## src/rtl/maze_memory_if.sv

```systemverilog
// Maze memory bus: row-load front end plus the rat's cell read/write port.
interface maze_memory_if;
    logic        LdStart;
    logic        LdValid;
    logic [15:0] LdRow;
    logic        LdBusy;
    logic        LdDone;
    logic        Ready;
    logic        RD;
    logic        WR;
    logic        Din;
    logic [3:0]  X;
    logic [3:0]  Y;
    logic        Dout;
    logic [7:0]  WrCount;

    modport master (
        output LdStart, LdValid, LdRow, RD, WR, Din, X, Y,
        input  LdBusy, LdDone, Ready, Dout, WrCount
    );

    modport slave (
        input  LdStart, LdValid, LdRow, RD, WR, Din, X, Y,
        output LdBusy, LdDone, Ready, Dout, WrCount
    );
endinterface

```

## src/rtl/maze_memory.sv

```systemverilog
// 16x16 bit-cell maze store: row loader front end, then rat read/write service.
// Reads are registered (1 cycle); writes are counted, saturating at 255.
module maze_memory (
    input  logic   CLK,
    input  logic   RST,
    maze_memory_if.slave bus
);
    typedef enum logic [1:0] {
        IDLE  = 2'd0,
        LOAD  = 2'd1,
        READY = 2'd2
    } state_t;

    state_t            state;
    logic [3:0]        r;
    logic [15:0][15:0] mem;
    logic              dout;
    logic              lddone;
    logic [7:0]        wrcount;

    assign bus.LdBusy  = (state == LOAD);
    assign bus.Ready   = (state == READY);
    assign bus.LdDone  = lddone;
    assign bus.Dout    = dout;
    assign bus.WrCount = wrcount;

    always_ff @(posedge CLK) begin
        if (RST) begin
            state   <= IDLE;
            r       <= 4'd0;
            mem     <= '0;
            dout    <= 1'b1;
            lddone  <= 1'b0;
            wrcount <= 8'd0;
        end else begin
            lddone <= 1'b0;
            // Reads see the pre-write cell; outside READY every cell looks blocked.
            if (bus.RD)
                dout <= (state == READY) ? mem[bus.Y][bus.X] : 1'b1;
            if (bus.LdStart) begin
                state   <= LOAD;
                r       <= 4'd0;
                wrcount <= 8'd0;
            end else begin
                unique case (state)
                    LOAD: begin
                        if (bus.LdValid) begin
                            mem[r] <= bus.LdRow;
                            r      <= r + 4'd1;
                            if (r == 4'd15) begin
                                state  <= READY;
                                lddone <= 1'b1;
                            end
                        end
                    end
                    READY: begin
                        if (bus.WR) begin
                            mem[bus.Y][bus.X] <= bus.Din;
                            if (wrcount != 8'hff)
                                wrcount <= wrcount + 8'd1;
                        end
                    end
                    default: ;
                endcase
            end
        end
    end
endmodule
```

## src/flat_wrapper.sv

```systemverilog
// flat-port wrapper written by rule: the top's interface ports become plain ports
module maze_memory_flat 
  (CLK, RST, bus_LdStart, bus_LdValid, bus_LdRow, bus_RD, bus_WR, bus_Din, bus_X, bus_Y, bus_LdBusy, bus_LdDone, bus_Ready, bus_Dout, bus_WrCount);
  maze_memory_if bus_i ();
  input  logic CLK;
  input  logic RST;
  input wire logic [$bits(bus_i.LdStart)-1:0] bus_LdStart;
  input wire logic [$bits(bus_i.LdValid)-1:0] bus_LdValid;
  input wire logic [$bits(bus_i.LdRow)-1:0] bus_LdRow;
  input wire logic [$bits(bus_i.RD)-1:0] bus_RD;
  input wire logic [$bits(bus_i.WR)-1:0] bus_WR;
  input wire logic [$bits(bus_i.Din)-1:0] bus_Din;
  input wire logic [$bits(bus_i.X)-1:0] bus_X;
  input wire logic [$bits(bus_i.Y)-1:0] bus_Y;
  output wire logic [$bits(bus_i.LdBusy)-1:0] bus_LdBusy;
  output wire logic [$bits(bus_i.LdDone)-1:0] bus_LdDone;
  output wire logic [$bits(bus_i.Ready)-1:0] bus_Ready;
  output wire logic [$bits(bus_i.Dout)-1:0] bus_Dout;
  output wire logic [$bits(bus_i.WrCount)-1:0] bus_WrCount;
  assign bus_i.LdStart = bus_LdStart;
  assign bus_i.LdValid = bus_LdValid;
  assign bus_i.LdRow = bus_LdRow;
  assign bus_i.RD = bus_RD;
  assign bus_i.WR = bus_WR;
  assign bus_i.Din = bus_Din;
  assign bus_i.X = bus_X;
  assign bus_i.Y = bus_Y;
  assign bus_LdBusy = bus_i.LdBusy;
  assign bus_LdDone = bus_i.LdDone;
  assign bus_Ready = bus_i.Ready;
  assign bus_Dout = bus_i.Dout;
  assign bus_WrCount = bus_i.WrCount;
  maze_memory u_core (.CLK(CLK), .RST(RST), .bus(bus_i));
endmodule
```

## config.mk

```make
export PLATFORM = asap7
export DESIGN_NAME = maze_memory_flat
export DESIGN_NICKNAME = d
export VERILOG_FILES = /design/src/rtl/maze_memory_if.sv /design/src/rtl/maze_memory.sv /design/src/flat_wrapper.sv
export SDC_FILE = /design/constraint.sdc
export NUM_CORES = 1
export LEC_CHECK = 0
export BUFFER_PORTS_ARGS = -buffer_cell BUFx4_ASAP7_75t_R
export CAP_MARGIN = 20
export CORE_MARGIN = 2
export CORE_UTILIZATION = 60
export CORNER = WC
export CTS_BUF_LIST = BUFx4_ASAP7_75t_R
export DETAILED_ROUTE_END_ITERATION = 8
export PLACE_DENSITY = 0.77
export SYNTH_ARGS = -nofsm -noshare
export SYNTH_HDL_FRONTEND = slang
export SYNTH_SLANG_ARGS = --single-unit
```

## constraint.sdc

```tcl
# times in ps, capacitances in fF
create_clock -name CLK -period 605 [get_ports CLK]
set_input_delay 121 -clock CLK [delete_from_list [all_inputs] [get_ports CLK]]
set_output_delay 121 -clock CLK [all_outputs]
set_load 1 [all_outputs]
```

== Word level (Yosys, flattened, before mapping) ==
Cells that the tools add are included.
Storage, ports and cells
  register bits: 272
  latch bits: 0
  RAM bits: 0
  memory bits (read-only): 0
  input bits: 31
  output and inout port bits: 12
  logic and storage cells: 74
  memories kept: 0
Operators by class
  add/subtract/negate cells: 2
  multipliers: 0
  div/mod/pow operators: 0
  $lt $le $gt $ge: 6
  eq/ne operators: 6
  shifts and indexed selects: 0
  muxes and demuxes: 21
  bitwise operators: 3
  reductions and logical operators: 14
Operators with widths (number)
  256-bit bitwise mux: 2
  256-bit two-way mux: 2
  256-bit one-hot mux with 2 select lines: 1
  16-bit demux with 4-bit select: 2
  16-bit binary-select mux with 4-bit select: 1
  16-bit two-way mux: 3
  4-bit by 5-bit < comparator with 1-bit output (second input constant): 3
  4-bit by 1-bit >= comparator with 1-bit output (second input constant): 3
  3-bit AND reduction: 3
  8-bit by 1-bit adder with 8-bit output (second input constant): 1
  1-bit two-way mux: 8
  8-bit inequality test (second input constant): 1
  2-bit nonzero test: 4
  4-bit by 1-bit adder with 4-bit output (second input constant): 1
  1-bit binary-select mux with 4-bit select: 1
  1-bit demux with 4-bit select: 1
  4-bit equality test (second input constant): 1
  2-bit inequality test (second input constant): 2
  4-bit AND reduction: 1
  4-bit OR reduction: 1
  1-bit logical AND: 3
  1-bit NOT: 3
  2-bit by 1-bit equality test with 1-bit output (second input constant): 1
  2-bit equality test (second input constant): 1
  other kinds (2): 2

== Depth between registers and ports, before layout ==
Gate-level depths: netlist of the first run.
  depth in word-level cells: 9
  mapped depth: 10
  gate-level depth less buffers: 7

== Worst setup path before layout of the first run ==
OpenSTA, ideal clock, no wires.
  path kind: input -> register
  start point: input bus_X[3]
  end point: register u_core.mem[210] (netlist name)
  data arrival time: 472.5 ps
  setup slack: 103.0 ps
  stages: 8
  buffers on the path: 2
  cells stage by stage: BUFx2 NOR2x1 AND3x1 AND3x1 BUFx2 AO32x1 OR3x1 AND3x1
On the way
  longest elaborated chain between the ends: 9
RTL lines
  start, declared: RTL line flat_wrapper.sv:13  | input wire logic [$bits(bus_i.X)-1:0] bus_X;
  4-bit by 5-bit < comparator with 1-bit output (implied by the code) / 4-bit by 1-bit >= comparator with 1-bit output (equally long branches): RTL line maze_memory.sv:58  | mem[bus.Y][bus.X] <= bus.Din;
  1-bit logical AND (implied by the code): RTL line maze_memory.sv:58
  1-bit two-way mux (implied by the code): RTL line maze_memory.sv:58
  1-bit demux with 4-bit select *: RTL line maze_memory.sv:58
  16-bit two-way mux (implied by the code) *: RTL line maze_memory.sv:58
  16-bit demux with 4-bit select *: RTL line maze_memory.sv:58
  256-bit bitwise mux *: RTL line maze_memory.sv:58
  256-bit two-way mux *: RTL line maze_memory.sv:57  | if (bus.WR) begin
  256-bit one-hot mux with 2 select lines *: RTL line maze_memory.sv:45  | unique case (state)
  end signal, assigned by index: RTL line maze_memory.sv:48  | mem[r] <= bus.LdRow;
  end signal, assigned by index: RTL line maze_memory.sv:58
  end, declared: RTL line maze_memory.sv:16  | logic [15:0][15:0] mem;
Mark *: on every way between the ends. The rest lies on a longest branch, timed or not. The select of a mux whose other input is x is not followed.
A chain may end at the register's enable or synchronous reset.

== Final worst setup path of the first run ==
  start point: register u_core.state[1]
  end point: output bus_Ready
On the way
  longest elaborated chain between the ends: 1
RTL lines
  start, declared: RTL line maze_memory.sv:14  | state_t state;
  start signal, assigned: RTL line maze_memory.sv:29  | state <= IDLE;
  start signal, assigned: RTL line maze_memory.sv:41  | state <= LOAD;
  start signal, assigned: RTL line maze_memory.sv:51  | state <= READY;
  2-bit equality test: RTL line maze_memory.sv:22  | assign bus.Ready = (state == READY);
  end, declared: RTL line flat_wrapper.sv:17  | output wire logic [$bits(bus_i.Ready)-1:0] bus_Ready;
Every way passes these cells.

==> metrics, run 1 <==
CTS root buf BUFx4; Syn Area/Cell 0.1149 µm²; most area-hungry cell type in the Yosys netlist DFFHQNx1; CP endpoint kind primary output; relative slew slack between 15 and 20%; fin nets roughly 2500; Worst VDD drop between 2000 and 2500 µV; Routed WL per cell roughly 3.3 µm; worst min path class in -> reg; total CTS buffers 50; TNS Setup 0 ps; Finished Layout Cells 2655; # Max-Cap Violations 0; DIE HEIGHT about 26 µm; Net Count, Synth roughly 2600; Cells after DPL 2562; Worst Path Max Fanout 71; leakage dissipation roughly 4700 nW; combinational power share approximately 11%; CP required a little under 500 ps; initial core utilization between 60 and 70%; H-Tree Depth 2; Sw Ratio about a quarter; period utilisation layout a little over nine tenths; clock latency on the worst-skew pair 157 ps; kind of start point of the critical path register; distinct cell type count after synthesis 25; Cell Area, Synth roughly 290 µm²; # clock sinks about 270; post-route ant nets 0; Flop pwr share between 40% and 50%; vias per inst between 10 and 15; Max clock buf depth 3; GP Congestion about 0.64; number of global-route vias before repair 23540; PortBufs 42; GRT Total Usage between 15 and 20%; Worst Path Arrival between 400 and 500 ps; Worst-Margin Slew between 200 and 300 ps; I/O pin total 43; synth top area cells DFFHQNx1 27%, OAI21x1 10%, AO32x1 10%; Layout fillers about 2500; Core Footprint around 470 µm²; Max Slew Vio Count 0; # diodes 0; sequential area share after synthesis 27.32%; net switching power figure around 0.23 mW; TritonCTS clock tree built; post-route DRC violation count 0; Max Clk Rate approximately 1700 MHz; Synth Instances roughly 2500; CP Class reg -> out; DR pass1 iterations 5; RSZ-0062 raised after global routing false; gr ovfl total 0; die width about 26 µm; min Tclk post-route about 590 ps; Vias 26880; status complete, no violations; Final Hold Viols 0; final setup fails 0; P_int about 0.64 mW; total die area 675.9 µm²; skew final between 10 and 15 ps; Reg clk slew, reported paths ~28 ps; first-pass GRT wire length between 10000 and 15000 µm; Reg2Reg Setup Slack a little over 50 ps; initial DRC count 858; fraction of layout cells with a size suffix above 1 between 30% and 40%; Power per Cell Area 2916 nW/µm²; Layout area overhead 3.369%; Ys Warns 1; flops & latches, synth 272; WL final 8837 µm; Synth top area share around 27%; Clock power frac approximately two fifths; # rows 80; DP HPWL 5809 µm; largest net degree at the start of global routing 111
-- final cells by class --
cell class	instances	area (µm²)	area share [%]
Clock buffer	82	8.369	2.788
Clock inverter	7	0.4082	0.1360
Inverter	172	7.669	2.555
Multi-Input combinational cell	1776	180.7	60.20
Sequential cell	272	79.32	26.43
Tap cell	160	4.666	1.554
Timing Repair Buffer	185	18.98	6.325
Timing Repair inverter	1	0.05832	0.01943
-- logic make-up after synthesis --
group | share of synthesized area, %
AOI/OAI and AO/OA | 37.23
xor gates and xnor gates | 0.2209
buffers and inverters | 10.56
and+or+nand+nor | 24.67
DFF | 27.32
-- state kept, by name, summed over array words and instances (netlist names) --
name                flops
u_core.mem            256
u_core.state            2
u_core.bus.Dout         1
u_core.bus.LdDone       1
u_core.r                4
u_core.bus.WrCount      8
-- worst paths after layout --
kind,startpoint,end,depth (start not counted)
worst min register to register,u_core.mem[91],u_core.mem[91],2
worst min-delay path,RST,u_core.state[1],3
worst max register to register,u_core.state[1],u_core.mem[168],7
worst max-delay path,u_core.state[1],bus_Ready,5
-- stage by stage --
stage | power (mW) | setup WS (ps) | instance area (µm²) | util [%] | hold WS (ps)
6_report | 0.8751 | 19.56 | 300.1 | 63.38 | 25.11
5_1_grt | 0.8917 | 2.889 | 300.1 | 63.38 | 16.76
3_5_place_dp | 0.5326 | 16.23 | 290.9 | 61.43 | 96.39
2_1_floorplan | 0.5105 | 103.0 | 290.4 | - | 94.16
3_3_place_gp | 0.5319 | 19.71 | 290.9 | 61.43 | 96.05
4_1_cts | 0.8687 | 22.41 | 300.1 | 63.38 | 24.27
-- metal layers --
| metal | track usage (%) | routed length (µm) |
|---|---|---|
| M2 | 32.60 | 2412 |
| M3 | 30.74 | 4216 |
| M4 | 6.007 | 1788 |
| M5 | 3.845 | 386 |
| M6 | 0.02688 | 13 |
| M7 | 0.3152 | 19 |
-- cells in the mapped netlist --
library cell and count:
INVx1 170, AO21x1 28, OR3x1 280, OR4x1 2
DFFHQNx1 272, INVx2 1, OAI21x1 257, NOR2x1 12
XNOR2x2 4, AO32x1 256, OR2x2 5, AND4x1 27
AOI211x1 1, AND3x1 289, OR5x1 3, BUFx2 272
BUFx6f 2, OA211x2 132, BUFx3 34, OA33x2 26
NAND2x1 165, INVx3 1, OA21x2 258, AND2x2 30
AO22x1 1
-- power groups by stage --
stage	logic [mW]	clock network, mW	registers [mW]
floorplan	0.0727	0	0.438
global placement	0.0940	0	0.438
detailed placement	0.0946	0	0.438
CTS	0.0949	0.351	0.423
global route	0.0992	0.370	0.422
finish	0.0976	0.355	0.423
-- layout by cell type, fill, tap and decap left out --
master,Yosys,routed
AND2x2,30,30
AND3x1,289,289
AND4x1,27,27
AO21x1,28,12
AO21x2,0,16
AO22x1,1,1
AO32x1,256,256
AOI211x1,1,1
BUFx10,0,1
BUFx12f,0,1
BUFx2,272,69
BUFx3,34,21
BUFx4,0,123
BUFx5,0,4
BUFx6f,2,48
DFFHQNx1,272,272
INVx1,170,168
INVx2,1,9
INVx3,1,1
INVx4,0,1
INVx5,0,1
NAND2x1,165,164
NAND2x2,0,1
NOR2x1,12,12
OA211x2,132,132
OA21x2,258,258
OA33x2,26,26
OAI21x1,257,257
OR2x2,5,5
OR3x1,280,280
OR4x1,2,2
OR5x1,3,3
XNOR2x2,4,4
-- worst max-delay path, cell delays in order, from the launching register on --
cell and delay [ps]:
DFFHQNx1 84, INVx1 26, NAND2x2 39, INVx5 38
BUFx12f 52, BUFx4 58
-- repair_timing --
| item | 4_1_cts | 5_1_grt |
|---|---|---|
| hold buffers | 2 | 0 |
| setup buffers | 1 | 0 |
| gates resized for setup | 5 | 0 |
| endpoints found under the hold margin | 1 | 0 |
| setup endpoints to repair | 1 | 0 |
(Power assumes the default switching activity.)
==> run 2, diff against run 1 <==
--- a/config.mk
+++ b/config.mk
@@ -8,11 +8,11 @@
 export BUFFER_PORTS_ARGS = -buffer_cell BUFx4_ASAP7_75t_R
 export CAP_MARGIN = 20
 export CORE_MARGIN = 2
-export CORE_UTILIZATION = 60
+export CORE_UTILIZATION = 25
 export CORNER = WC
 export CTS_BUF_LIST = BUFx4_ASAP7_75t_R
 export DETAILED_ROUTE_END_ITERATION = 8
-export PLACE_DENSITY = 0.77
+export PLACE_DENSITY = 0.39
 export SYNTH_ARGS = -nofsm -noshare
 export SYNTH_HDL_FRONTEND = slang
 export SYNTH_SLANG_ARGS = --single-unit
==> run 2 against run 1 <==
Effect of this change: global-route usage is 5.6 points lower; largest power group unchanged; register-to-register slack got worse by 28 ps; clock power is 7.0% higher; hold slack worse by 2.8 ps; first-iteration DRC count decreased by 13%; final area rose by 2.7%.
==> metrics, run 2 (synthesis results as in run 1) <==
status complete, no violations; Worst VDD drop 1047 µV (-50%); Worst Path Max Fanout 83 (+17%); relative slew slack 18.80% (+3.0 points); # clock sinks 272 (unchanged); Min-Delay Path Depth 3 (unchanged); total die area 1450 µm² (+110%); DIE HEIGHT 38.08 µm (+46%); GP Congestion 0.5741 (-10%); DP HPWL 7412 µm (+28%); pre-CTS worst setup slack 2.134 ps (-14.10 ps); H-Tree Depth 2 (unchanged); CP required 741 ps (+257 ps); Core Footprint 1148 µm² (+140%); max reg flops 256 (unchanged); worst min path class in -> reg; CP max stage cell BUFx5; post-route DRC violation count 0 (unchanged); Max clock buf depth 3 (unchanged); DR pass1 iterations 4 (-1); M3 routed WL 5757 µm (+37%); Worst R2R End u_core.mem[36]; Max Slew Vio Count 0 (unchanged); most frequent cells in the layout 289 x AND3x1, 280 x OR3x1, 272 x DFFHQNx1; Hold Crit Endpoint u_core.state[1]; number of global-route vias before repair 23360 (-0.80%); Worst-Margin Slew 259.8 ps (-9.575 ps); Placed Area 298.8 µm² (+2.7%); PortBufs 42 (unchanged); setup bufs post-CTS 0 (-1); gr ovfl total 0 (unchanged); Worst path max stage delay 113 ps (+30 ps); period utilisation layout 96.22% (-0.54 points); Reg clk slew, reported paths 26 ps (-2 ps); I/O pin total 43 (unchanged); clock latency on the worst-skew pair 158 ps (about the same); Worst Path Arrival 718 ps (+254 ps); worst-path cell chain INVx1 -> NAND2x1 -> BUFx6f -> BUFx5 -> AO32x1 -> OR3x1 -> AND3x1; Cells after DPL 2755 (+7.5%); CP Class reg -> reg; initial core utilization 25.29% (-36 points); Power per Cell Area 2951 nW/µm² (+1.2%); post-route design area 308.2 µm² (+2.7%); GRT Total Usage 9.437% (-5.6 points); # diodes 0 (unchanged); RSZ-0062 raised after global routing false; first-pass GRT wire length 16300 µm (+25%); fin nets 2534 (+1.8%); CP endpoint kind register; Worst Reg-to-Reg Cells 7 (unchanged); final worst-path setup slack 22.85 ps (+3.289 ps); critical path launch point u_core.state[1]; reg-to-reg startpoint u_core.state[1]; die width 38.08 µm (+46%); WL final 11850 µm (+34%); Max Clk Rate 1718 MHz (+0.56%); hold_sp RST; Finished Layout Cells 2848 (+7.3%); Top reg by flops u_core.mem; fraction of layout cells with a size suffix above 1 31.16% (+1.1 points); CTS root buf BUFx4; Routed WL per cell 4.162 µm (+25%); initial DRC count 744 (-13%); most common cell after layout, fill and taps aside AND3x1; # Max-Cap Violations 0 (unchanged); Layout area overhead 6.136%; post-route ant nets 0 (unchanged); largest net degree at the start of global routing 84 (-24%); Vias 27450 (+2.1%); TNS Setup 0 ps (unchanged); # rows 125 (+56%); Final Hold Viols 0 (unchanged); M2 wire length 4461 µm (+85%); leakage dissipation 4767 nW (+1.9%); vias per inst 9.639 (-4.8%); Layout fillers 5249 (+110%); kind of start point of the critical path register; M4 wire length 1288 µm (-28%); total CTS buffers 56 (+12%); Reg2Reg Setup Slack 23 ps (-28 ps); final setup fails 0 (unchanged); min Tclk post-route 582.2 ps (-3.289 ps); skew final 9.764 ps (-1.141 ps); TritonCTS clock tree built
run 2: cell count changes in the layout (fill, tap and decap cells not counted), moves of 3 or more:
cell and delta:
BUFx3 +21, BUFx2 +12, BUFx5 +11, BUFx4 +7, INVx2 -7, BUFx6f -3
run 2: report_power, final:
| group | total (mW) | internal [mW] | leakage, nW | switching, mW |
|---|---|---|---|---|
| clock | 0.380 | 0.204 | 148 | 0.176 |
| combinational | 0.107 | 0.0361 | 3940 | 0.0669 |
| sequential | 0.423 | 0.421 | 683 | 0.00130 |
| total | 0.910 | 0.661 | 4770 | 0.244 |
run 2: how the worst max path moves through the flow:
stage / end / depth (start not counted) / slack [ps]
2_1_floorplan: u_core.mem[210] / 8 / 103
3_3_place_gp: u_core.bus.Dout / 10 / 11
3_5_place_dp: u_core.bus.Dout / 10 / 2
4_1_cts: bus_Ready / 4 / 17
5_1_grt: bus_Ready / 4 / 0.6
6_report: u_core.mem[36] / 7 / 23
run 2: metal layers:
| metal | GRT usage [%] | share of wire [%] | up-vias |
|---|---|---|---|
| M1 | - | - | 9403 |
| M2 | 21.56 | 38 | 15540 |
| M3 | 19.41 | 49 | 2245 |
| M4 | 2.789 | 11 | 260 |
| M5 | 1.906 | 2.9 | 6 |
| M6 | 0 | 0 | 2 |
| M7 | 0 | 0 | - |
run 2: through the flow:
stage                     hold WS, ps  util (%)  total power, mW
after floorplan                 94.16         -           0.5105
after global placement          95.96     26.02           0.5436
after global routing            5.346     26.84           0.9349
after detailed placement        96.72     26.02           0.5435
final                           22.30     26.84           0.9096
after CTS                       8.973     26.84           0.9120
run 2: what timing repair did:
| item | in CTS | in global routing |
|---|---|---|
| endpoints found under the hold margin | 1 | 0 |
| endpoints found under the setup margin | 0 | 1 |
| hold buffers | 3 | 0 |
| gates resized for setup | 0 | 1 |
run 2: cell type report:
class	instances	area [µm²]	area share [%]
tap	313	9.127	2.962
clock inverter	1	0.05832	0.01892
multi-input combinational	1776	180.6	58.61
clock buffer	89	9.083	2.947
inverter	172	7.669	2.489
sequential	272	79.32	25.74
timing repair buffer	225	22.31	7.239
run 2: worst max-delay path: cells and delay by family, from the launching register on:
| family | cells | cell delay (ps) |
|---|---|---|
| buf+inv | 3 | 211 |
| compound gates | 1 | 63 |
| simple gates | 3 | 104 |
| flops | 1 | 100 |
==> run 3, diff against run 2 <==
--- a/config.mk
+++ b/config.mk
@@ -7,7 +7,7 @@
 export LEC_CHECK = 0
 export BUFFER_PORTS_ARGS = -buffer_cell BUFx4_ASAP7_75t_R
 export CAP_MARGIN = 20
-export CORE_MARGIN = 2
+export CORE_MARGIN = 2.5
 export CORE_UTILIZATION = 25
 export CORNER = WC
 export CTS_BUF_LIST = BUFx4_ASAP7_75t_R
==> constraint.sdc (replaced) <==
# times in ps, capacitances in fF
create_clock -name CLK -period 605 [get_ports CLK]
set_input_delay 121 -clock CLK [delete_from_list [all_inputs] [get_ports CLK]]
set_output_delay 121 -clock CLK [all_outputs]
set_load 0.5 [all_outputs]
==> run 3 against run 2 <==
Effect of this change: die area grew 5.3%; non-clock buffer count up 4; setup slack better by 12 ps; combinational power about the same; core utilization is 0.065 points higher; first-iteration DRC count up 0.81%; register-to-register slack better by 31 ps; fmax increased by 2.1%; critical path depth is 2 lower; critical endpoint is now bus_Ready; critical path type is now reg -> out.
==> metrics, run 3 (synthesis results as in run 1) <==
status complete, no violations; Layout fillers 5247 (-0.038%); TritonCTS clock tree built; fraction of layout cells with a size suffix above 1 31.58% (+0.42 points); first-pass GRT wire length 15970 µm (-2.0%); # rows 125 (unchanged); post-route DRC violation count 0 (unchanged); sequential cell area 79.32 µm² (unchanged); GP Congestion 0.5798 (+0.99%); die width 39.08 µm (+2.6%); RSZ-0062 raised after global routing false; fin util 26.91% (+0.065 points); most common cell after layout, fill and taps aside AND3x1; Core Footprint 1148 µm² (unchanged); clock latency on the worst-skew pair 163 ps (+5 ps); CTS root buf BUFx4; kind of start point of the critical path register; vias per inst 9.576 (-0.65%); Top reg by flops u_core.mem; PortBufs 42 (unchanged); CP required 484 ps (-257 ps); CP endpoint kind primary output; period utilisation layout 94.23% (-2.0 points); Max Clk Rate 1754 MHz (+2.1%); min Tclk post-route 570.1 ps (-12.09 ps); hold_sp RST; TNS Setup 0 ps (unchanged); Power per Cell Area 2975 nW/µm² (+0.79%); final worst-path setup slack 34.94 ps (+12.09 ps); M3 routed WL 5641 µm (-2.0%); Final Hold Viols 0 (unchanged); Worst VDD drop 759.7 µV (-27%); worst min path class in -> reg; pre-CTS worst setup slack 24.92 ps (+22.79 ps); skew final 11.06 ps (+1.299 ps); max reg flops 256 (unchanged); H-Tree Depth 2 (unchanged); CP Class reg -> out; critical path launch point u_core.state[1]; M2 wire length 4397 µm (-1.4%); reg-to-reg startpoint u_core.state[1]; Layout area overhead 6.392%; most frequent cells in the layout 289 x AND3x1, 280 x OR3x1, 272 x DFFHQNx1; number of global-route vias before repair 23630 (+1.2%); area of the multi-input gates 180.7 µm² (about the same); # Max-Cap Violations 0 (unchanged); GRT Total Usage 8.696% (-0.74 points); M4 wire length 1197 µm (-7.1%); total die area 1527 µm² (+5.3%); DIE HEIGHT 39.08 µm (+2.6%); WL final 11570 µm (-2.4%); # clock sinks 272 (unchanged); final setup fails 0 (unchanged); relative slew slack 14.70% (-4.1 points); initial core utilization 25.29% (unchanged); # diodes 0 (unchanged); Worst-Margin Slew 273.0 ps (+13.14 ps); Worst Path Arrival 449 ps (-269 ps); largest net degree at the start of global routing 93 (+11%); Routed WL per cell 4.043 µm (-2.9%); leakage dissipation 4783 nW (+0.33%); Worst Path Max Fanout 73 (-12%); Reg clk slew, reported paths 27 ps (about the same); DP HPWL 7479 µm (+0.90%); total CTS buffers 58 (+3.6%); Max Slew Vio Count 0 (unchanged); Vias 27410 (-0.16%); Max clock buf depth 3 (unchanged); gr ovfl total 0 (unchanged); initial DRC count 750 (+0.81%); I/O pin total 43 (unchanged); Top Layer Used M7; DR pass1 iterations 5 (+1); post-route ant nets 0 (unchanged); fin nets 2541 (+0.28%)
==> run 3: cell types whose count changed in the layout (fill, tap and decap cells not counted), sizes merged <==
| cell | delta |
|---|---|
| INV | +8 |
| BUF | +6 |
==> run 3: layer usage <==
metal	global-route usage [%]	vias to the layer above
M7	0	-
M6	0	2
M5	1.899	6
M4	2.530	238
M3	17.99	2044
M2	19.59	15690
M1	-	9424
==> run 3: path summary, 6_finish.rpt <==
path / slack [ps] / cells past startpoint / end
worst max-delay path: 35 / 5 / bus_Ready
worst min-delay path: 38 / 4 / u_core.state[1]
worst max register to register: 54 / 8 / u_core.mem[241]
worst min register to register: 97 / 2 / u_core.mem[211]
==> run 3: repair_timing <==
item | 4_1_cts | 5_1_grt
hold endpoints to repair | 1 | 0
resized for setup | 6 | 1
setup endpoints to repair | 1 | 1
pin swaps | 0 | 1
cloned | 1 | 0
hold buffers | 4 | 0
setup buffers | 1 | 2
==> run 3: per-stage QoR <==
step / std cells / power (mW) / hold slack (ps) / area, µm²
final: 2862 / 0.9190 / 38.39 / 308.9
after CTS: 2860 / 0.9221 / 21.81 / 308.8
after floorplan: 2528 / 0.5104 / 94.16 / 290.4
after global routing: 2862 / 0.9465 / 15.44 / 308.9
after detailed placement: 2755 / 0.5405 / 96.86 / 298.3
after global placement: 2755 / 0.5403 / 96.55 / 298.3
==> run 3: critical path, cell delays in order, from the launching register on <==
cell      delay (ps)
DFFHQNx1          82
INVx1             24
NAND2x2           31
INVx5             30
BUFx16f           49
BUFx4             58
==> run 3: power by group <==
group	total, mW	switching [mW]	internal (mW)	leakage (nW)
logic	0.104	0.0646	0.0353	3940
clock network	0.392	0.181	0.211	156
registers	0.423	0.00135	0.421	683
==> run 3: final cells by class <==
type                    instances  area share [%]
multi-input cells            1776           58.49
flip-flops and latches        272           25.67
repair buffers                229           7.226
clock buffers                  91           3.006
well taps                     313           2.955
inverters                     172           2.483
clock inverters                 8          0.1510
repair inverters                1         0.01888
